This run uses the ASAP7 PDK with modified .lib files. The gates' delay, capacitance and power values were changed, so the results differ from those of the original ASAP7. The other PDK files (.lef, .gds, wire RC) are unchanged.

===== src/rtl/control_unit.sv =====
// ============================================================================
// Module   : control_unit
// Brief    : Hardwired fetch/decode/execute sequencer for ArithmeticLogicUnitSystem.
//            Optional macro CU_ILLEGAL_TRAP_EN: undefined opcodes halt and raise Illegal.
// Revision : 1.0 - initial release
// ============================================================================
`default_nettype none

module control_unit #(
  parameter int TW  = 3,
  parameter int OPW = 6
) (
  input  logic          Clock,
  input  logic          Reset,
  input  logic [15:0]   IR_Data,
  input  logic [3:0]    Flags,
  output logic [2:0]    RF_OutASel,
  output logic [2:0]    RF_OutBSel,
  output logic [2:0]    RF_FunSel,
  output logic [3:0]    RF_RegSel,
  output logic [3:0]    RF_ScrSel,
  output logic [4:0]    ALU_FunSel,
  output logic          ALU_WF,
  output logic [1:0]    MuxASel,
  output logic [1:0]    MuxBSel,
  output logic [1:0]    MuxCSel,
  output logic          MuxDSel,
  output logic [1:0]    ARF_OutCSel,
  output logic [1:0]    ARF_OutDSel,
  output logic [1:0]    ARF_FunSel,
  output logic [2:0]    ARF_RegSel,
  output logic          IR_LH,
  output logic          IR_Write,
  output logic          Mem_WR,
  output logic          Mem_CS,
  output logic          DR_E,
  output logic [1:0]    DR_FunSel,
  output logic [TW-1:0] T,
`ifdef CU_ILLEGAL_TRAP_EN
  output logic          Illegal,
`endif
  output logic          Halted
);

  typedef enum logic [1:0] {
    ST_INIT = 2'd0,
    ST_RUN  = 2'd1,
    ST_HALT = 2'd2
  } state_t;

  localparam logic [OPW-1:0] OP_BRA  = OPW'(6'h00);
  localparam logic [OPW-1:0] OP_BNE  = OPW'(6'h01);
  localparam logic [OPW-1:0] OP_BEQ  = OPW'(6'h02);
  localparam logic [OPW-1:0] OP_MOVL = OPW'(6'h03);
  localparam logic [OPW-1:0] OP_ADD  = OPW'(6'h04);
  localparam logic [OPW-1:0] OP_SUB  = OPW'(6'h05);
  localparam logic [OPW-1:0] OP_AND  = OPW'(6'h06);
  localparam logic [OPW-1:0] OP_ORR  = OPW'(6'h07);
  localparam logic [OPW-1:0] OP_XOR  = OPW'(6'h08);
  localparam logic [OPW-1:0] OP_LDB  = OPW'(6'h09);
  localparam logic [OPW-1:0] OP_STB  = OPW'(6'h0A);
  localparam logic [OPW-1:0] OP_HLT  = OPW'(6'h3F);

  localparam logic [1:0] ARF_SEL_AR = 2'b01;

  state_t        state_q, state_d;
  logic [TW-1:0] t_q, t_d;
  logic          illegal_q, illegal_d;

  logic [OPW-1:0] op;
  logic [1:0]     rsel, dst, sr1, sr2;
  logic           s_bit, z_flag;
  logic           unused_bits;

  assign op     = IR_Data[15:16-OPW];
  assign rsel   = IR_Data[9:8];
  assign s_bit  = IR_Data[9];
  assign dst    = IR_Data[7:6];
  assign sr1    = IR_Data[4:3];
  assign sr2    = IR_Data[1:0];
  assign z_flag = Flags[3];
  // Register fields only use their low two bits; C/N/O never steer control flow.
  assign unused_bits = ^{Flags[2:0], IR_Data[5], IR_Data[2]};

  function automatic logic [3:0] rf_load_sel(input logic [1:0] idx);
    return ~(4'b1000 >> idx);
  endfunction

  always_ff @(posedge Clock or posedge Reset) begin
    if (Reset) begin
      state_q   <= ST_INIT;
      t_q       <= '0;
      illegal_q <= 1'b0;
    end else begin
      state_q   <= state_d;
      t_q       <= t_d;
      illegal_q <= illegal_d;
    end
  end

  always_comb begin
    state_d     = state_q;
    t_d         = t_q;
    illegal_d   = illegal_q;
    RF_OutASel  = 3'b000;
    RF_OutBSel  = 3'b000;
    RF_FunSel   = 3'b000;
    RF_RegSel   = 4'b1111;
    RF_ScrSel   = 4'b1111;
    ALU_FunSel  = 5'b00000;
    ALU_WF      = 1'b0;
    MuxASel     = 2'b00;
    MuxBSel     = 2'b00;
    MuxCSel     = 2'b00;
    MuxDSel     = 1'b0;
    ARF_OutCSel = 2'b00;
    ARF_OutDSel = 2'b00;
    ARF_FunSel  = 2'b00;
    ARF_RegSel  = 3'b111;
    IR_LH       = 1'b0;
    IR_Write    = 1'b0;
    Mem_WR      = 1'b0;
    Mem_CS      = 1'b1;
    DR_E        = 1'b0;
    DR_FunSel   = 2'b00;

    // Outputs stay idle for the whole time Reset is held, even though state is INIT.
    if (!Reset) begin
      case (state_q)
        ST_INIT: begin
          ARF_RegSel = 3'b000;
          ARF_FunSel = 2'b11;
          RF_RegSel  = 4'b0000;
          RF_FunSel  = 3'b011;
          state_d    = ST_RUN;
          t_d        = '0;
        end

        ST_RUN: begin
          case (t_q)
            TW'(0), TW'(1): begin
              ARF_OutDSel = 2'b00;
              Mem_CS      = 1'b0;
              IR_Write    = 1'b1;
              IR_LH       = (t_q == TW'(1));
              ARF_RegSel  = 3'b011;
              ARF_FunSel  = 2'b01;
              t_d         = t_q + TW'(1);
            end

            TW'(2): begin
              t_d = '0;
              case (op)
                OP_BRA, OP_BNE, OP_BEQ: begin
                  if ((op == OP_BRA) || ((op == OP_BNE) && !z_flag) ||
                      ((op == OP_BEQ) && z_flag)) begin
                    MuxBSel    = 2'b11;
                    ARF_RegSel = 3'b011;
                    ARF_FunSel = 2'b10;
                  end
                end
                OP_MOVL: begin
                  MuxASel   = 2'b11;
                  RF_RegSel = rf_load_sel(rsel);
                  RF_FunSel = 3'b010;
                end
                OP_ADD, OP_SUB, OP_AND, OP_ORR, OP_XOR: begin
                  RF_OutASel = {1'b0, sr1};
                  RF_OutBSel = {1'b0, sr2};
                  MuxDSel    = 1'b0;
                  MuxASel    = 2'b00;
                  RF_RegSel  = rf_load_sel(dst);
                  RF_FunSel  = 3'b010;
                  ALU_WF     = s_bit;
                  case (op)
                    OP_ADD:  ALU_FunSel = 5'b10100;
                    OP_SUB:  ALU_FunSel = 5'b10110;
                    OP_AND:  ALU_FunSel = 5'b10111;
                    OP_ORR:  ALU_FunSel = 5'b11000;
                    default: ALU_FunSel = 5'b11001;
                  endcase
                end
                OP_LDB: begin
                  ARF_OutDSel = ARF_SEL_AR;
                  Mem_CS      = 1'b0;
                  DR_E        = 1'b1;
                  DR_FunSel   = 2'b01;
                  t_d         = TW'(3);
                end
                OP_STB: begin
                  RF_OutASel  = {1'b0, rsel};
                  MuxDSel     = 1'b0;
                  ALU_FunSel  = 5'b10000;
                  MuxCSel     = 2'b00;
                  ARF_OutDSel = ARF_SEL_AR;
                  Mem_CS      = 1'b0;
                  Mem_WR      = 1'b1;
                end
                OP_HLT: begin
                  state_d = ST_HALT;
                  t_d     = t_q;
                end
                default: begin
`ifdef CU_ILLEGAL_TRAP_EN
                  state_d   = ST_HALT;
                  t_d       = t_q;
                  illegal_d = 1'b1;
`else
                  t_d       = '0;
`endif
                end
              endcase
            end

            TW'(3): begin
              if (op == OP_LDB) begin
                MuxASel   = 2'b10;
                RF_RegSel = rf_load_sel(rsel);
                RF_FunSel = 3'b010;
              end
              t_d = '0;
            end

            default: t_d = '0;
          endcase
        end

        ST_HALT: begin
          state_d = ST_HALT;
        end

        default: state_d = ST_INIT;
      endcase
    end
  end

  assign T      = t_q;
  assign Halted = (state_q == ST_HALT);
`ifdef CU_ILLEGAL_TRAP_EN
  assign Illegal = illegal_q;
`endif

endmodule

`default_nettype wire


===== config.mk =====
export PLATFORM = asap7
export DESIGN_NAME = control_unit
export DESIGN_NICKNAME = d
export VERILOG_FILES = /design/src/rtl/control_unit.sv
export SDC_FILE = /design/constraint.sdc
export NUM_CORES = 1
export LEC_CHECK = 0
export BC_NLDM_LIB_FILES = /design/modified/asap7sc7p5t_AO_RVT_FF_nldm_211120.lib /design/modified/asap7sc7p5t_INVBUF_RVT_FF_nldm_220122.lib /design/modified/asap7sc7p5t_OA_RVT_FF_nldm_211120.lib /design/modified/asap7sc7p5t_SIMPLE_RVT_FF_nldm_211120.lib /design/modified/asap7sc7p5t_SEQ_RVT_FF_nldm_220123.lib
export BUFFER_PORTS_ARGS = -buffer_cell BUFx4_ASAP7_75t_R
export CORE_UTILIZATION = 40
export CORNER = BC
export CTS_CLUSTER_DIAMETER = 10
export CTS_CLUSTER_SIZE = 40
export DETAILED_ROUTE_END_ITERATION = 8
export HOLD_SLACK_MARGIN = 6.0
export PLACE_DENSITY = 0.76
export SETUP_SLACK_MARGIN = 20.0
export SLEW_MARGIN = 15
export SYNTH_ARGS = -nofsm -noshare
export SYNTH_HDL_FRONTEND = slang
export SYNTH_SLANG_ARGS = --single-unit

===== constraint.sdc =====
# times in ps, capacitances in fF
create_clock -name Clock -period 640 [get_ports Clock]
set_input_delay 128 -clock Clock [delete_from_list [all_inputs] [get_ports Clock]]
set_output_delay 128 -clock Clock [all_outputs]
set_load 3 [all_outputs]

===== asap7_excerpts/config.mk =====
# Excerpt of asap7/config.mk
# A value set with ?= is a default, which the design's own settings replace.
export DONT_USE_CELLS          = *x1p*_ASAP7* *xp*_ASAP7*
export DONT_USE_CELLS          += SDF* ICG*
export IO_PLACER_H             ?= M4
export IO_PLACER_V             ?= M5
export MIN_ROUTING_LAYER       ?= M2
export MIN_CLK_ROUTING_LAYER   ?= M4
export MAX_ROUTING_LAYER       ?= M7

===== asap7_excerpts/tech.lef =====
# Excerpt of asap7/lef/asap7_tech_1x_201209.lef
LAYER M2
  TYPE ROUTING ;
  DIRECTION HORIZONTAL ;
  WIDTH 0.018 ;
  PITCH 0.045 0.036 ;
END M2
LAYER M3
  TYPE ROUTING ;
  DIRECTION VERTICAL ;
  PITCH 0.036 ;
  WIDTH 0.018 ;
END M3
LAYER M4
  TYPE ROUTING ;
  DIRECTION HORIZONTAL ;
  PITCH 0.048 ;
  WIDTH 0.024 ;
END M4
LAYER M5
  TYPE ROUTING ;
  DIRECTION VERTICAL ;
  PITCH 0.048 ;
  WIDTH 0.024 ;
END M5
LAYER M6
  TYPE ROUTING ;
  DIRECTION HORIZONTAL ;
  PITCH 0.064 ;
  WIDTH 0.032 ;
END M6
LAYER M7
  TYPE ROUTING ;
  DIRECTION VERTICAL ;
  PITCH 0.064 ;
  WIDTH 0.032 ;
  TYPE ROUTING ;
  DIRECTION VERTICAL ;
END M7
# Excerpt of asap7/lef/asap7sc7p5t_28_R_1x_220121a.lef
SITE asap7sc7p5t
  CLASS CORE ;
  SIZE 0.054 BY 0.270 ;
END asap7sc7p5t

===== asap7_excerpts/setRC.tcl =====
# Excerpt of asap7/setRC.tcl
# kohm/um and fF/um, for estimates until the routed wires are extracted.
set_layer_rc -layer M2 -resistance 4.62311E-02 -capacitance 1.84542E-01
set_layer_rc -layer M3 -resistance 3.63251E-02 -capacitance 1.53955E-01
set_layer_rc -layer M4 -resistance 2.03083E-02 -capacitance 1.89434E-01
set_layer_rc -layer M5 -resistance 1.93005E-02 -capacitance 1.71593E-01
set_layer_rc -layer M6 -resistance 1.18619E-02 -capacitance 1.76146E-01
set_layer_rc -layer M7 -resistance 1.25311E-02 -capacitance 1.47030E-01
set_wire_rc -signal -resistance 3.23151E-02 -capacitance 1.73323E-01
set_wire_rc -clock -resistance 5.13971E-02 -capacitance 1.44549E-01

===== asap7_excerpts/modified/cells.lib =====
/* modified .lib (not the original values) */
/* An excerpt, not the whole library; the values are the modified ones that the flow read. It holds,
   for a selection of cell families, the type with the most total area after synthesis of the first
   run. It also covers part of the worst setup path after layout of the first run. Delay tables are
   given for some arcs of that path, cut to the rows and columns near its slews and loads. Of an
   arc's conditions, only those that set its delay on the path are kept. Further tables are
   examples, with their first few index points only. Units and nominal conditions, the same in each
   file, are given once. Everything else is left out. */
/* /design/modified/asap7sc7p5t_AO_RVT_FF_nldm_211120.lib (modified) */
library (asap7sc7p5t_AO_RVT_FF_nldm_211120) {
  delay_model : table_lookup;
  capacitive_load_unit (1,ff);
  leakage_power_unit : "1pW";
  time_unit : "1ps";
  voltage_unit : "1V";
  nom_voltage : 0.77;
  lu_table_template (delay_template_7x7_x1) {
    variable_1 : input_net_transition;
    variable_2 : total_output_net_capacitance;
  }
  cell (AO21x1_ASAP7_75t_R) {
    area : 0.08748;
    leakage_power () {
      value : 45.1083;
    }
    pin (Y) {
      direction : output;
      function : "(A1 * A2) + (B)";
    }
    pin (A1) {
      direction : input;
      capacitance : 0.551807;
    }
    pin (A2) {
      direction : input;
      capacitance : 0.564414;
    }
    pin (B) {
      direction : input;
      capacitance : 0.564672;
    }
  }
  cell (AO22x2_ASAP7_75t_R) {
    area : 0.1458;
    pin (Y) {
      direction : output;
      function : "(A1 * A2) + (B1 * B2)";
      timing () {
        related_pin : "A2";
        timing_sense : positive_unate;
        timing_type : combinational;
        when : "(A1 * !B1 * !B2)";
        cell_rise (delay_template_7x7_x1) {
          index_1 ("20, 40, 80");
          index_2 ("1.44, 2.88, 5.76");
          values ( \
            "35.6014, 39.8168, 47.202", \
            "42.9902, 47.3342, 54.783", \
            "52.9292, 57.4276, 64.8665" \
          );
        }
      }
    }
    pin (A1) {
      direction : input;
      capacitance : 0.509707;
    }
    pin (A2) {
      direction : input;
      capacitance : 0.553974;
    }
    pin (B1) {
      direction : input;
      capacitance : 0.542349;
    }
    pin (B2) {
      direction : input;
      capacitance : 0.577402;
    }
  }
}
/* /design/modified/asap7sc7p5t_INVBUF_RVT_FF_nldm_220122.lib (modified) */
library (asap7sc7p5t_INVBUF_RVT_FF_nldm_211120) {
  lu_table_template (delay_template_7x7_x1) {
    variable_1 : input_net_transition;
    variable_2 : total_output_net_capacitance;
  }
  power_lut_template (power_template_7x7_x1) {
    variable_1 : input_transition_time;
    variable_2 : total_output_net_capacitance;
  }
  cell (BUFx2_ASAP7_75t_R) {
    area : 0.0729;
    leakage_power () {
      value : 59.1454;
    }
    pin (Y) {
      direction : output;
      function : "A";
      internal_power () {
        related_pin : "A";
        rise_power (power_template_7x7_x1) {
          index_1 ("5, 10");
          index_2 ("1.44, 2.88, 5.76");
          values ( \
            "0.153209, 0.160201, 0.167621", \
            "0.148623, 0.154711, 0.161775" \
          );
        }
      }
    }
    pin (A) {
      direction : input;
      capacitance : 0.588583;
    }
  }
  cell (BUFx4_ASAP7_75t_R) {
    area : 0.10206;
    pin (Y) {
      direction : output;
      function : "A";
      timing () {
        related_pin : "A";
        timing_sense : positive_unate;
        timing_type : combinational;
        cell_rise (delay_template_7x7_x1) {
          index_1 ("10, 20");
          index_2 ("2.88, 5.76");
          values ( \
            "31.7734, 36.2253", \
            "36.8533, 41.1648" \
          );
        }
      }
    }
    pin (A) {
      direction : input;
      capacitance : 0.593605;
    }
  }
  cell (INVx1_ASAP7_75t_R) {
    area : 0.04374;
    leakage_power () {
      value : 28.7023;
    }
    pin (Y) {
      direction : output;
      function : "!A";
    }
    pin (A) {
      direction : input;
      capacitance : 0.492276;
    }
  }
  cell (INVx2_ASAP7_75t_R) {
    area : 0.05832;
    pin (Y) {
      direction : output;
      function : "!A";
      timing () {
        related_pin : "A";
        timing_sense : negative_unate;
        timing_type : combinational;
        cell_rise (delay_template_7x7_x1) {
          index_1 ("20, 40, 80, 160");
          index_2 ("2.88, 5.76");
          values ( \
            "16.5565, 23.2832", \
            "21.9781, 31.1053", \
            "29.6414, 41.7967", \
            "40.2773, 56.7219" \
          );
        }
      }
    }
    pin (A) {
      direction : input;
      capacitance : 0.950724;
    }
  }
}
/* /design/modified/asap7sc7p5t_OA_RVT_FF_nldm_211120.lib (modified) */
library (asap7sc7p5t_OA_RVT_FF_nldm_211120) {
  lu_table_template (delay_template_7x7_x1) {
    variable_1 : input_net_transition;
    variable_2 : total_output_net_capacitance;
  }
  cell (OA21x2_ASAP7_75t_R) {
    area : 0.10206;
    leakage_power () {
      value : 142.072;
    }
    pin (Y) {
      direction : output;
      function : "(A1 * B) + (A2 * B)";
      timing () {
        related_pin : "A1";
        timing_sense : positive_unate;
        timing_type : combinational;
        cell_rise (delay_template_7x7_x1) {
          index_1 ("5, 10");
          index_2 ("1.44, 2.88");
          values ( \
            "25.8794, 30.0666", \
            "28.2975, 32.4858" \
          );
        }
      }
    }
    pin (A1) {
      direction : input;
      capacitance : 0.575072;
    }
    pin (A2) {
      direction : input;
      capacitance : 0.603096;
    }
    pin (B) {
      direction : input;
      capacitance : 0.591779;
    }
  }
}
/* /design/modified/asap7sc7p5t_SIMPLE_RVT_FF_nldm_211120.lib (modified) */
library (asap7sc7p5t_SIMPLE_RVT_FF_nldm_250407) {
  lu_table_template (delay_template_7x7) {
    variable_1 : input_net_transition;
    variable_2 : total_output_net_capacitance;
  }
  power_lut_template (power_template_7x7) {
    variable_1 : input_transition_time;
    variable_2 : total_output_net_capacitance;
  }
  cell (AND2x2_ASAP7_75t_R) {
    area : 0.08748;
    cell_leakage_power : 65.8004;
    leakage_power () {
      value : 65.8004;
    }
    pin (Y) {
      direction : output;
      function : "(A * B)";
      timing () {
        related_pin : "A";
        timing_sense : positive_unate;
        timing_type : combinational;
        cell_rise (delay_template_7x7) {
          index_1 ("40, 80");
          index_2 ("2.88, 5.76");
          values ( \
            "33.476, 40.0531", \
            "38.6491, 45.3216" \
          );
        }
      }
    }
    pin (A) {
      direction : input;
      capacitance : 0.412835;
    }
    pin (B) {
      direction : input;
      capacitance : 0.421218;
    }
  }
  cell (AND3x1_ASAP7_75t_R) {
    area : 0.08748;
    pin (Y) {
      direction : output;
      function : "(A * B * C)";
      timing () {
        related_pin : "C";
        timing_sense : positive_unate;
        timing_type : combinational;
        cell_rise (delay_template_7x7) {
          index_1 ("20, 40");
          index_2 ("2.88, 5.76, 11.52");
          values ( \
            "38.8565, 50.7861, 73.5214", \
            "41.6516, 53.7655, 76.6073" \
          );
        }
      }
    }
    pin (A) {
      direction : input;
      capacitance : 0.476925;
    }
    pin (B) {
      direction : input;
      capacitance : 0.447086;
    }
    pin (C) {
      direction : input;
      capacitance : 0.471154;
    }
  }
  cell (AND5x2_ASAP7_75t_R) {
    area : 0.2916;
    pin (Y) {
      direction : output;
      function : "(A * B * C * D * E)";
      timing () {
        related_pin : "D";
        timing_sense : positive_unate;
        timing_type : combinational;
        cell_rise (delay_template_7x7) {
          index_1 ("40, 80");
          index_2 ("5.76, 11.52");
          values ( \
            "60.6804, 74.2869", \
            "65.3165, 79.1512" \
          );
        }
      }
    }
    pin (A) {
      direction : input;
      capacitance : 0.79324;
    }
    pin (B) {
      direction : input;
      capacitance : 0.758178;
    }
    pin (C) {
      direction : input;
      capacitance : 0.781385;
    }
    pin (D) {
      direction : input;
      capacitance : 0.757076;
    }
    pin (E) {
      direction : input;
      capacitance : 0.74852;
    }
  }
  cell (NAND2x1_ASAP7_75t_R) {
    area : 0.08748;
    cell_leakage_power : 40.8928;
    leakage_power () {
      value : 40.8928;
    }
    pin (Y) {
      direction : output;
      function : "(!A) + (!B)";
      timing () {
        related_pin : "A";
        timing_sense : negative_unate;
        timing_type : combinational;
        cell_rise (delay_template_7x7) {
          index_1 ("5, 10, 20");
          index_2 ("0.72, 1.44, 2.88");
          values ( \
            "7.91004, 9.95234, 13.9223", \
            "9.58186, 11.6364, 15.6333", \
            "12.5402, 14.9847, 19.1393" \
          );
        }
      }
      internal_power () {
        related_pin : "B";
        rise_power (power_template_7x7) {
          index_1 ("5, 10");
          index_2 ("0.72, 1.44, 2.88");
          values ( \
            "0.33151, 0.362447, 0.390755", \
            "0.302356, 0.329198, 0.360419" \
          );
        }
      }
    }
    pin (A) {
      direction : input;
      capacitance : 0.949502;
    }
    pin (B) {
      direction : input;
      capacitance : 0.950884;
    }
  }
  cell (NOR2x1_ASAP7_75t_R) {
    area : 0.08748;
    cell_leakage_power : 40.8269;
    leakage_power () {
      value : 40.8269;
    }
    pin (Y) {
      direction : output;
      function : "(!A * !B)";
      timing () {
        related_pin : "A";
        timing_sense : negative_unate;
        timing_type : combinational;
        cell_rise (delay_template_7x7) {
          index_1 ("5, 10, 20");
          index_2 ("0.72, 1.44, 2.88");
          values ( \
            "11.189, 14.3042, 20.3972", \
            "13.1988, 16.4134, 22.5369", \
            "15.7881, 19.6208, 26.4249" \
          );
        }
      }
    }
    pin (A) {
      direction : input;
      capacitance : 0.91513;
    }
    pin (B) {
      direction : input;
      capacitance : 0.92752;
    }
  }
  cell (OR2x2_ASAP7_75t_R) {
    area : 0.08748;
    cell_leakage_power : 60.8754;
    leakage_power () {
      value : 60.8754;
    }
    pin (Y) {
      direction : output;
      function : "(A) + (B)";
      timing () {
        related_pin : "A";
        timing_sense : positive_unate;
        timing_type : combinational;
        cell_rise (delay_template_7x7) {
          index_1 ("5, 10");
          index_2 ("1.44, 2.88, 5.76");
          values ( \
            "21.4256, 24.9585, 31.1867", \
            "23.7666, 27.2904, 33.5301" \
          );
        }
      }
    }
    pin (A) {
      direction : input;
      capacitance : 0.390401;
    }
    pin (B) {
      direction : input;
      capacitance : 0.388989;
    }
  }
  cell (TIEHIx1_ASAP7_75t_R) {
    area : 0.04374;
    cell_leakage_power : 0.735119;
    leakage_power () {
      value : 0.735119;
    }
    pin (H) {
      direction : output;
      function : "1";
    }
  }
}
/* /design/modified/asap7sc7p5t_SEQ_RVT_FF_nldm_220123.lib (modified) */
library (asap7sc7p5t_SEQ_RVT_FF_nldm_220123) {
  lu_table_template (delay_template_7x7) {
    variable_1 : input_net_transition;
    variable_2 : total_output_net_capacitance;
  }
  power_lut_template (passive_power_template_7x1) {
    variable_1 : input_transition_time;
  }
  cell (DFFASRHQNx1_ASAP7_75t_R) {
    area : 0.37908;
    leakage_power () {
      value : 211.645;
    }
    pin (QN) {
      direction : output;
      function : "IQN";
      timing () {
        related_pin : "CLK";
        timing_sense : non_unate;
        timing_type : rising_edge;
        cell_fall (delay_template_7x7) {
          index_1 ("10, 20");
          index_2 ("1.44, 2.88, 5.76");
          values ( \
            "76.8196, 88.3789, 106.003", \
            "81.9362, 93.5114, 111.136" \
          );
        }
      }
    }
    pin (CLK) {
      direction : input;
      capacitance : 0.337112;
      internal_power () {
        when : "(!D * !RESETN * !SETN * !QN)";
        rise_power (passive_power_template_7x1) {
          index_1 ("5, 10");
          values ( \
            "0.34119, 0.336253" \
          );
        }
      }
    }
    pin (D) {
      direction : input;
      capacitance : 0.417697;
    }
    pin (RESETN) {
      direction : input;
      capacitance : 0.537949;
    }
    pin (SETN) {
      direction : input;
      capacitance : 0.780188;
    }
    ff (IQN,IQNN) {
      clear : "!SETN";
      clocked_on : "CLK";
      next_state : "!D";
      preset : "!RESETN";
    }
  }
}

The following results are with the modified .lib, not the original.
Word level (Yosys, flattened, before mapping) --
Cells that the tools add are included.
Word-level totals: output and inout bits 50, register bits 5, bits of input ports 22, logic and storage cells 122
Cells by class: bitwise logic cells 3, equal/unequal tests 19, shift operators 2, mux-type cells 79, add/subtract/negate cells 1, reduce and logical (&&, ||, !) cells 16
Operators with widths (number):
- $mux W2 | 24
- $pmux W3 S2 | 5
- $mux W1 | 29
- $eq A6 B3 Y1 const B | 4
- $pmux W2 S2 | 6
- $pmux W4 S2 | 3
- $eq A6 B4 Y1 const B | 3
- $pmux W4 S4 | 1
- $mux W5 | 3
- $eq A6 B2 Y1 const B | 2
- $pmux W5 S2 | 1
- $mux W3 | 3
- $mux W4 | 2
- $not A4 Y4 | 2
- $shr A4 B2 Y4 const A | 2
- $eq A3 B2 Y1 const B | 2
- $eq A6 B1 Y1 const B | 1
- $eq A6 B6 Y1 const B | 1
- $logic_not A6 Y1 | 1
- $pmux W2 S3 | 1
- $reduce_and A3 Y1 | 2
- $reduce_or A6 Y1 | 1
- $reduce_or A5 Y1 | 1
- $ne A2 B1 Y1 const B | 2
- 15 further kinds | 18

Depth between registers and ports, before layout --
Gate-level depths: netlist of the first run.
depth in word-level cells 9, depth in mapped cells 8, gate-level depth less buffers 5

Least setup slack after synthesis of the first run --
OpenSTA, ideal clock, no wires.
path kind reg-to-output, start point reg t_q[1] (netlist: T[1]), end point out ARF_OutDSel[0], data arrival time 331.3 ps, cell stages (with the launch flop) 9, required time 512.0 ps, path slack 180.7 ps, path buffers 3, cells stage by stage DFFASRHQNx1 INVx4 AND2x4 AND3x1 BUFx3 AND5x2 BUFx6f OR2x2 BUFx6f
Between the ends: word-level cells in the longest chain between the ends 4
RTL lines:
- start: declaration | RTL line 67 | logic [TW-1:0] t_q, t_d;
- start signal: assignment | RTL line 96 | t_q <= t_d;
- $eq A3 B2 Y1 | RTL line 140 | case (t_q)
- $mux W1 | RTL line 140
- $mux W1 | RTL line 129 | case (state_q)
- $mux W1 | RTL line 128 | if (!Reset) begin
- end: declaration | RTL line 29 | output logic [1:0] ARF_OutDSel,
Every way passes these cells.

Worst setup path after layout of the first run --
start point reg state_q[0], end point out RF_OutASel[0]
Between the ends: word-level cells in the longest chain between the ends 3
RTL lines:
- start: declaration | RTL line 66 | state_t state_q, state_d;
- start signal: assignment | RTL line 95 | state_q <= state_d;
- $eq A2 B1 Y1 | RTL line 129
- $mux W2 | RTL line 129
- $mux W2 | RTL line 128
- end: declaration | RTL line 17 | output logic [2:0] RF_OutASel,
Every way passes these cells.

Cells and area after synthesis of the first run, for the excerpt's cell types --
Cells by type:
- BUFx2 | number 22, total area 1.604 µm²
- DFFASRHQNx1 | number 4, total area 1.516 µm²
- NAND2x1 | number 12, total area 1.050 µm²
- AND2x2 | number 11, total area 0.962 µm²
- OA21x2 | number 9, total area 0.919 µm²
- AO21x1 | number 8, total area 0.700 µm²
- OR2x2 | number 8, total area 0.700 µm²
- AND3x1 | number 7, total area 0.612 µm²
- NOR2x1 | number 6, total area 0.525 µm²
- INVx1 | number 11, total area 0.481 µm²
- AND5x2 | number 1, total area 0.292 µm²
- AO22x2 | number 2, total area 0.292 µm²
- INVx2 | number 2, total area 0.117 µm²
- TIEHIx1 | number 1, total area 0.044 µm²
- other types (16) | number 29, total area 3.528 µm²
- total | number 133, total area 13.341 µm²

Worst setup path after layout of the first run, arc by arc --
Loads are pin plus wire capacitance. Wire resistance can move a delay away from a plain table lookup.
Launch: path kind reg-to-output, clock arrival at the launching flip-flop 43.0 ps
Arc by arc:
- DFFASRHQNx1 | timing arc CLK -> QN, edge in and out rise -> fall, input wire delay 0.0 ps, slew at the input 10.8 ps, fanout 5, load capacitance 3.81 fF, arc delay 94.3 ps, arrival at the output 137.3 ps
- INVx2 | timing arc A -> Y, edge in and out fall -> rise, input wire delay 0.3 ps, slew at the input 59.2 ps, fanout 7, load capacitance 5.33 fF, arc delay 34.5 ps, arrival at the output 172.0 ps
- AND2x2 | timing arc A -> Y, edge in and out rise -> rise, input wire delay 0.4 ps, slew at the input 43.9 ps, fanout 5, load capacitance 3.50 fF, arc delay 35.3 ps, arrival at the output 207.7 ps
- AND3x1 | timing arc C -> Y, edge in and out rise -> rise, input wire delay 0.1 ps, slew at the input 24.1 ps, fanout 8, load capacitance 5.19 fF, arc delay 48.8 ps, arrival at the output 256.6 ps
- AND5x2 | timing arc D -> Y, edge in and out rise -> rise, input wire delay 0.8 ps, slew at the input 54.2 ps, fanout 6, load capacitance 4.66 fF, arc delay 59.4 ps, arrival at the output 316.8 ps
- AO22x2 | timing arc A2 -> Y, edge in and out rise -> rise, input wire delay 0.8 ps, slew at the input 33.4 ps, fanout 1, load capacitance 0.64 fF, arc delay 38.2 ps, arrival at the output 355.8 ps
- BUFx4 | timing arc A -> Y, edge in and out rise -> rise, input wire delay 0.0 ps, slew at the input 12.5 ps, fanout 1, load capacitance 3.36 fF, arc delay 33.6 ps, arrival at the output 389.5 ps
At the end point: data arrival time 389.8 ps, required time 512.0 ps, path slack 122.2 ps

The following results are with the modified .lib, not the original.
==> results of run 1 <==
[flip-flops by register name, indices dropped and copies added (netlist names)]
register,count
state_q,2
T,2
[layout make-up]
class / count / area (µm²) / area share (%)
clock buffers: 3 / 0.219 / 1.18
inverters: 14 / 0.685 / 3.68
multi-input cells: 87 / 8.92 / 48.0
flip-flops and latches: 4 / 1.52 / 8.15
well taps: 42 / 1.22 / 6.58
tie cells: 19 / 0.831 / 4.47
repair buffers: 51 / 5.21 / 28.0
[through the flow]
step           setup slack [ps]  hold slack [ps]  cells  total power, W  util, %
2_1_floorplan               181              106    150       0.0000141        -
3_3_place_gp                140              115    217       0.0000165     56.6
3_5_place_dp                140              118    217       0.0000166     56.6
4_1_cts                     124             90.2    220       0.0000240     57.3
5_1_grt                     111             89.1    220       0.0000256     57.3
6_report                    122             90.5    220       0.0000241     57.3
[cell families (layout without fill, tap and decap cells)]
| group | after synthesis | in the layout | synth area share (%) |
|---|---|---|---|
| compound gates | 34 | 34 | 28.9 |
| buf+inv | 40 | 68 | 21.1 |
| flops | 4 | 4 | 11.4 |
| other cells | 2 | 19 | 0.656 |
| simple gates | 53 | 53 | 38.0 |
[cells in the mapped netlist]
library cell and count:
AND2x2 11, AND2x4 1, AND3x1 7, AND4x1 1
AND5x1 2, AND5x2 1, AO21x1 8, AO22x1 1
AO22x2 2, AO32x1 4, AOI211x1 1, AOI21x1 1
BUFx2 22, BUFx3 1, BUFx6f 3, DFFASRHQNx1 4
INVx1 11, INVx2 2, INVx4 1, NAND2x1 12
NOR2x1 6, NOR3x1 1, OA211x2 4, OA21x2 9
OA22x2 4, OR2x2 8, OR3x1 1, OR4x1 2
TIEHIx1 1, TIELOx1 1
[per-layer routing]
layer  wire length (µm)  share of wire [%]  global-route usage [%]
M7                    0                  0                       0
M6                    0                  0                       0
M5                   25                7.7                    3.63
M4                   36                 11                    2.73
M3                  141                 43                    12.6
M2                  121                 37                    14.2
[critical path, stage by stage (launching register included)]
cell and delay (ps):
DFFASRHQNx1 94, INVx2 34, AND2x2 35, AND3x1 49, AND5x2 59, AO22x2 38, BUFx4 34
[worst max path at each step]
stage                startpoint              to  slack [ps]
finish               state_q[0]   RF_OutASel[0]         122
global route         state_q[0]   RF_OutASel[1]         111
CTS                  state_q[0]   RF_OutASel[1]         124
detailed placement  IR_Data[12]    RF_RegSel[0]         140
global placement    IR_Data[13]    RF_RegSel[0]         140
floorplan                  T[1]  ARF_OutDSel[0]         181
[power groups by stage]
stage | combinational, W | clock [W] | sequential (W)
after floorplan | 0.00000804 | 0 | 0.00000607
after global placement | 0.0000104 | 0 | 0.00000607
after detailed placement | 0.0000106 | 0 | 0.00000607
after CTS | 0.0000106 | 0.00000750 | 0.00000594
after global routing | 0.0000113 | 0.00000833 | 0.00000593
final | 0.0000107 | 0.00000744 | 0.00000594
==> metrics.cfg, run 1 <==
[run_status]
outcome=complete, no violations

[worst_setup_path]
timing.critical_path.from_type=flop
r2r_cells=4
crit_type=reg2out
r2r_start=state_q[0]
endpoint_kind=output pin
critical_path_peak_fanout=8
worst-endpoint-arrival_ps=390
cp_data_required_time_ps=512
crit-reg2reg-capture=state_q[1]
setup.reg_to_reg.worst_slack_ps=368

[route]
wire_per_inst_um=1.48
antenna_left=0
total_routed_wirelength_um=326
drc_errors=0
dr.first_iter.drc_count=48
num_vias=1270
dr.pass1.iters=2
mean_number_of_vias_per_cell=5.77

[clocking]
cts_tree=built
cts_max_level=1
clk_latency_ps=43
cts_num_sinks=4
cts_hold_buffers=0
cts-resized-gates=0
cts_buffer_depth=2
worst_setup_hold_path_clk_slew_ps=11
cts_root_buf=BUFx2
cts_buffers=3
post_cts.repair.setup_buffers=0

[finish]
num_antenna_cells=0
drive_above_1_share_pct=54.5
design_area_um2=18.6
number_of_fillers_in_the_final_layout=207
most-common-layout-cells=BUFx4, NAND2x1, AND2x2, INVx1, TIELOx1
final_net_count=202
layout.cells.most_common=BUFx4
syn2layout_area_growth_pct=39.5

[synthesis]
synth.distinct_cells=30
synth_largest_type_area_fraction_pct=12.0
synthesis.area_per_instance_um2=0.100
synthesis.area_um2=13.3
synth_area_leaders=BUFx2, DFFASRHQNx1, NAND2x1, AND2x2, OA21x2
yosysTopAreaCell=BUFx2
synth-seq-area-share_pct=11.4
number_of_instances_in_the_synthesized_netlist=133
yosysWarningCount=1
ys_seq_elements=4

[hold_path]
worstHoldPathType=in2async

[placed_design]
place_area_um2=18.4
place_hpwl_um=286
port_buffers=51
gp_routability_congestion=0.481

[timing]
finalCriticalPeriod_ps=518
final_max_slew_viol_count=0
worst_margin_slew_ps=96.4
final-setup-viol-count=0
setup_total_neg_slack_ps=0
final.setup_skew_ps=1.61
achievable-frequency_mhz=1930
rsz0062_at_grt=false
timing_hold_violations_final=0
slew_headroom_pct=69.9
period_share_pct=80.9

[power]
power.ir.vdd_worst_v=0.000937
total_power_divided_by_cell_area_mw_per_mm2=1290
clkPwrFrac_pct=30.9
pwr-share-seq_pct=24.7
cell_internal_power_w=0.0000143
p_comb_share_pct=44.4
power.switching_w=0.00000974
netSwitchingFraction_pct=40.5
leakage_nw=10.5

[global_routing]
total_global_routing_overflow=0
groute.usage.overall_pct=6.73
global_route_wire_length_before_repair_um=526
grt_pass1_vias=1186
grt_start_max_net_pins=12

[floorplanning]
floorplan.core_area_um2=32.5
die_w_um=7.78
pin_count=72
die_height_um=7.78
design.die.area_um2=60.5
fp-row-count=21
initial_utilization_pct=41.1

[job]
drv_cap=0

Note: power is estimated with default switching activity, not from simulation.
==> run 2: changes to the inputs <==
--- a/config.mk
+++ b/config.mk
@@ -5,6 +5,7 @@
 export SDC_FILE = /design/constraint.sdc
 export NUM_CORES = 1
 export LEC_CHECK = 0
+export ABC_AREA = 1
 export BC_NLDM_LIB_FILES = /design/modified/asap7sc7p5t_AO_RVT_FF_nldm_211120.lib /design/modified/asap7sc7p5t_INVBUF_RVT_FF_nldm_220122.lib /design/modified/asap7sc7p5t_OA_RVT_FF_nldm_211120.lib /design/modified/asap7sc7p5t_SIMPLE_RVT_FF_nldm_211120.lib /design/modified/asap7sc7p5t_SEQ_RVT_FF_nldm_220123.lib
 export BUFFER_PORTS_ARGS = -buffer_cell BUFx4_ASAP7_75t_R
 export CORE_UTILIZATION = 40
@@ -13,7 +14,7 @@
 export CTS_CLUSTER_SIZE = 40
 export DETAILED_ROUTE_END_ITERATION = 8
 export HOLD_SLACK_MARGIN = 6.0
-export PLACE_DENSITY = 0.76
+export PLACE_DENSITY = 0.71
 export SETUP_SLACK_MARGIN = 20.0
 export SLEW_MARGIN = 15
 export SYNTH_ARGS = -nofsm -noshare
==> constraint.sdc (replaced) <==
# times in ps, capacitances in fF
create_clock -name Clock -period 480 [get_ports Clock]
set_input_delay 96 -clock Clock [delete_from_list [all_inputs] [get_ports Clock]]
set_output_delay 96 -clock Clock [all_outputs]
set_load 3 [all_outputs]
The following results are with the modified .lib, not the original.
==> run 2 against run 1 <==
  * Clock skew down 0.26 ps
  * Critical endpoint is now RF_OutASel[1]
  * Sequential share of layout area is 2.0 points lower
  * Clock power rose by 30%
  * Setup slack lost 82 ps
  * Critical path type unchanged
  * Via count grew 15%
  * Register-to-register slack got worse by 150 ps
  * Total power grew to 3.6 times the previous value
  * Utilization decreased by 1.2 points
  * Critical path depth increased by 3
==> metrics.cfg, run 2 <==
[floorplanning]
pin_count=72
initial_utilization_pct=42.1
die_w_um=8.78
floorplan.core_area_um2=43.7
die_height_um=8.78
fp-row-count=24
design.die.area_um2=77.1

[timing]
fin_hold_ws_ps=52.2
achievable-frequency_mhz=2280
slew_headroom_pct=73.3
period_share_pct=91.6
setup_slack_ps=40.5
setup_total_neg_slack_ps=0
timing_hold_violations_final=0
final-setup-viol-count=0
final_max_slew_viol_count=0
finalCriticalPeriod_ps=440
final.setup_skew_ps=1.36
worst_margin_slew_ps=85.6
rsz0062_at_grt=false

[clocking]
cts-resized-gates=0
cts_root_buf=BUFx2
clk_latency_ps=42
cts_buffer_depth=2
post_cts.repair.setup_buffers=0
cts_max_level=1
cts_tree=built
cts_buffers=3
cts_num_sinks=4
worst_setup_hold_path_clk_slew_ps=10
cts_hold_buffers=0

[placed_design]
port_buffers=51
place_hpwl_um=321
pre_cts_ws_ps=54.7
post-place-cells=297
gp_routability_congestion=0.492

[synthesis]
yosysTopAreaCell=NAND2x1
synth-seq-area-share_pct=8.24
synthesis.area_per_instance_um2=0.0920
ys_seq_elements=4
yosysMostFrequentCell=NAND2x1
async_reset_ff_share_pct=100
synth.distinct_cells=21
synthesis.area_um2=18.4
number_of_instances_in_the_synthesized_netlist=200
yosysWarningCount=1
synth_area_leaders=NAND2x1, NAND3x1, INVx1, DFFASRHQNx1, BUFx2
synth_top_cells_by_count=NAND2x1, INVx1, BUFx2
synthFlopType=DFFASRHQNx1
synth_largest_type_area_fraction_pct=32.8

[power]
total_power_divided_by_cell_area_mw_per_mm2=3560
power.switching_w=0.0000458
p_total_w=0.0000873
pwr-share-seq_pct=17.9
clkPwrFrac_pct=11.0
netSwitchingFraction_pct=52.4
cell_internal_power_w=0.0000415
p_comb_share_pct=71.1
leakage_nw=10.6
power.ir.vdd_worst_v=0.000561

[route]
drc_errors=0
dr.pass1.iters=3
total_routed_wirelength_um=338
dr.first_iter.drc_count=13
wire_per_inst_um=1.13
mean_number_of_vias_per_cell=4.87
antenna_left=0
num_vias=1462

[worst_setup_path]
crit-reg2reg-capture=state_q[0]
worstSetupEndpoint=RF_OutASel[1]
critical_path_peak_fanout=9
endpoint_kind=output pin
worstSetupStartpoint=state_q[1]
setup.reg_to_reg.worst_slack_ps=216
cp_data_required_time_ps=384
worst-endpoint-arrival_ps=344
timing.critical_path.from_type=flop
r2r_cells=6
r2r_start=T[1]
crit_type=reg2out

[global_routing]
groute.usage.overall_pct=5.58
grt.m2_usage_pct=10.8
total_global_routing_overflow=0
grt.busiest_layer=M3
grt_pass1_vias=1442
m3_track_demand_over_resource_in_global_routing_pct=12.2
grt_start_max_net_pins=10
grt_util_m4_pct=2.14
global_route_wire_length_before_repair_um=574

[finish]
final_net_count=276
multi_input_comb_area_um2=12.7
layout.cells.most_common=NAND2x1
num_antenna_cells=0
syn2layout_area_growth_pct=33.5
layout.area.seq_um2=1.52
most-common-layout-cells=NAND2x1, BUFx4, INVx1
drive_above_1_share_pct=30.6
number_of_fillers_in_the_final_layout=301
finish.cell_count_without_fillers=300

[job]
drv_cap=0

[hold_path]
worstHoldPathType=in2async

[run_status]
outcome=complete, no violations

[run 2: cell types whose count changed in the layout (fill, tap and decap cells not counted), sizes merged, moves of 9 or more]
| cell | previous run | this run |
|---|---|---|
| AND2 | 12 | 0 |
| INV | 14 | 54 |
| NAND2 | 12 | 73 |
| NAND3 | 0 | 16 |
| OA21 | 9 | 0 |
[run 2: metrics by stage]
step                      utilization, %  area, µm²
after floorplan                        -       19.1
after global placement              55.7       24.3
after detailed placement            55.7       24.3
after CTS                           56.2       24.6
after global routing                56.2       24.6
final                               56.2       24.6
[run 2: cells by family (layout without fill, tap and decap cells)]
family / Yosys count / after routing / share of synthesized area (%)
other: 2 / 19 / 0.475
buffers and inverters: 73 / 108 / 22.3
AND/OR/NAND/NOR: 108 / 108 / 61.4
AO/OA/AOI/OAI: 13 / 13 / 7.53
flip-flops: 4 / 4 / 8.24
[run 2: how the worst min path moves through the flow]
stage	from	to	slack, ps	cells past startpoint
2_1_floorplan	Reset	T[0]	68	1
3_3_place_gp	state_q[0]	state_q[0]	80	1
3_5_place_dp	state_q[0]	state_q[0]	83	1
4_1_cts	Reset	T[1]	52	2
5_1_grt	Reset	T[1]	50	2
6_report	Reset	T[1]	52	2
[run 2: area by class of cell]
class                   instances  area share [%]
inverters                      54            11.0
clock buffers                   3           0.890
well taps                      48            5.70
multi-input cells             121            51.6
tie cells                      19            3.38
flip-flops and latches          4            6.17
repair buffers                 51            21.2
[run 2: power by group through the flow]
stage / Sequential [W] / Clock, W / Combinational [W]
after floorplan: 0.0000155 / 0 / 0.0000494
after global placement: 0.0000158 / 0 / 0.0000622
after detailed placement: 0.0000159 / 0 / 0.0000624
after CTS: 0.0000157 / 0.00000989 / 0.0000626
after global routing: 0.0000159 / 0.0000106 / 0.0000653
final: 0.0000156 / 0.00000965 / 0.0000621
[run 2: worst max-delay path, stage by stage, from the launching register on]
cell	delay [ps]
DFFASRHQNx1	95
NAND2x2	27
INVx6	19
NAND2x2	20
NOR2x1	23
NAND2x1	23
INVx2	23
NAND2x1	15
OAI21x1	15
BUFx4	38
[run 2: metal layers]
metal,wire length (µm),part of all wire [%],vias to the layer above
M3,163,48,93
M4,30,8.9,41
M1,-,-,642
M2,118,35,686
M7,0,0,-
M6,0,0,0
M5,26,7.7,0
==> run 3: changes to the inputs <==
--- a/config.mk
+++ b/config.mk
@@ -5,7 +5,6 @@
 export SDC_FILE = /design/constraint.sdc
 export NUM_CORES = 1
 export LEC_CHECK = 0
-export ABC_AREA = 1
 export BC_NLDM_LIB_FILES = /design/modified/asap7sc7p5t_AO_RVT_FF_nldm_211120.lib /design/modified/asap7sc7p5t_INVBUF_RVT_FF_nldm_220122.lib /design/modified/asap7sc7p5t_OA_RVT_FF_nldm_211120.lib /design/modified/asap7sc7p5t_SIMPLE_RVT_FF_nldm_211120.lib /design/modified/asap7sc7p5t_SEQ_RVT_FF_nldm_220123.lib
 export BUFFER_PORTS_ARGS = -buffer_cell BUFx4_ASAP7_75t_R
 export CORE_UTILIZATION = 40
@@ -14,7 +13,7 @@
 export CTS_CLUSTER_SIZE = 40
 export DETAILED_ROUTE_END_ITERATION = 8
 export HOLD_SLACK_MARGIN = 6.0
-export PLACE_DENSITY = 0.71
+export PLACE_DENSITY = 0.76
 export SETUP_SLACK_MARGIN = 20.0
 export SLEW_MARGIN = 15
 export SYNTH_ARGS = -nofsm -noshare
The following results are with the modified .lib, not the original.
==> run 3 against run 2 <==
  * Sequential share of layout area up 1.8 points
  * Wire length down 2.1%
  * Count of clock-buffer cells in the layout unchanged
  * Sequential power down 49%
  * Die area down 22%
  * Flip-flop and latch count unchanged
  * Clock power up 1%
  * Clock skew about the same
  * Largest cell class unchanged
  * Largest power group unchanged
==> metrics.cfg, run 3 (synthesis gave the netlist of run 1 again) <==
[run_status]
outcome=complete, no violations

[power]
power.ir.vdd_worst_v=0.00121
leakage_nw=10.9
total_power_divided_by_cell_area_mw_per_mm2=1690

[finish]
syn2layout_area_growth_pct=42.1
layout.cells.most_common=BUFx4
most-common-layout-cells=BUFx4, NAND2x1, AND2x2, INVx1, TIELOx1
final_net_count=206
num_antenna_cells=0
drive_above_1_share_pct=55.5

[placed_design]
pre_cts_ws_ps=43.0
port_buffers=51
place_hpwl_um=294
gp_routability_congestion=0.487

[worst_setup_path]
timing.critical_path.from_type=flop
critical_path_peak_fanout=8
crit_cells=5
worst_path_max_delay_cell=DFFASRHQNx1
r2r_cells=5
worst-endpoint-arrival_ps=352
cp_data_required_time_ps=384
worst-path-buf-inv=1
endpoint_kind=output pin
crit_chain=AND2x4 > AND3x1 > AND5x2 > AO22x2 > BUFx4
crit_type=reg2out
max_stage_delay_ps=94
path_delay_family=simple AND/OR/NAND/NOR gates

[route]
top_signal_layer_used=M5
mean_number_of_vias_per_cell=5.79
routed-wl-m4_um=38
m2Wirelength_um=118
dr.pass1.iters=2
total_routed_wirelength_um=331
wire_per_inst_um=1.48
dr.first_iter.drc_count=45
drc_errors=0
num_vias=1297
routed-wl-m3_um=151
antenna_left=0

[floorplanning]
initial_utilization_pct=41.1
floorplan.core_area_um2=32.5
die_w_um=7.78
design.die.area_um2=60.5
die_height_um=7.78
pin_count=72
fp-row-count=21

[timing]
final.setup_skew_ps=1.35
slew_headroom_pct=80.2
achievable-frequency_mhz=2230
final_max_slew_viol_count=0
final-setup-viol-count=0
rsz0062_at_grt=false
finalCriticalPeriod_ps=448
period_share_pct=93.3
timing_hold_violations_final=0
worst_margin_slew_ps=63.5
setup_total_neg_slack_ps=0
setup_slack_ps=32.1

[clocking]
clk_latency_ps=42
worst_setup_hold_path_clk_slew_ps=10
cts_max_level=1
cts_buffer_depth=2
cts_root_buf=BUFx2
cts_buffers=3
cts_tree=built
cts_hold_buffers=0
cts_num_sinks=4

[global_routing]
groute.usage.overall_pct=6.66
grt_pass1_vias=1227
grt_start_max_net_pins=12
total_global_routing_overflow=0
global_route_wire_length_before_repair_um=524

[job]
drv_cap=0

[hold_path]
worstHoldPathType=in2async

==> run 3: metrics by stage <==
| stage | cell area [µm²] | hold slack, ps | std cells | total power [W] | utilization [%] |
|---|---|---|---|---|---|
| global route | 19.0 | 57.0 | 224 | 0.0000334 | 58.4 |
| detailed placement | 18.6 | 98.6 | 220 | 0.0000222 | 57.5 |
| CTS | 19.0 | 58.0 | 224 | 0.0000320 | 58.4 |
| floorplan | 14.1 | 83.1 | 150 | 0.0000188 | - |
| finish | 19.0 | 58.8 | 224 | 0.0000320 | 58.4 |
| global placement | 18.6 | 98.5 | 220 | 0.0000220 | 57.5 |
==> run 3: routing by layer <==
layer	up-vias	GRT usage [%]
M3	109	13.6
M7	-	0
M5	0	2.47
M6	0	0
M1	514	-
M2	647	12.9
M4	27	3.57
==> run 3: worst paths after layout <==
kind,start,end,slack [ps]
setup / recovery,T[0],RF_OutASel[1],32
hold / removal,Reset,state_q[0],59
setup reg to reg,state_q[0],T[0],230
hold reg to reg,T[1],T[1],99
max in group asynchronous,Reset,T[1],405
min in group Clock,Reset,state_q[0],83
==> run 3: what timing repair did <==
action,4_1_cts,5_1_grt
setup buffers,1,0
gates resized for setup,0,0
endpoints found under the setup margin,2,0
==> run 3: where the power goes <==
| group | internal [W] | switching, W | leakage (nW) |
|---|---|---|---|
| clock network | 0.00000551 | 0.00000423 | 0.0887 |
| registers | 0.00000793 | 0 | 0.475 |
| logic | 0.00000565 | 0.00000863 | 10.3 |
==> run 3: area by class of cell <==
cell class | instances | area (µm²)
fillers | 202 | 13.5
tie cells | 19 | 0.831
multi-input cells | 87 | 8.92
inverters | 14 | 0.685
well taps | 42 | 1.22
repair buffers | 55 | 5.55
flip-flops and latches | 4 | 1.52
clock buffers | 3 | 0.219
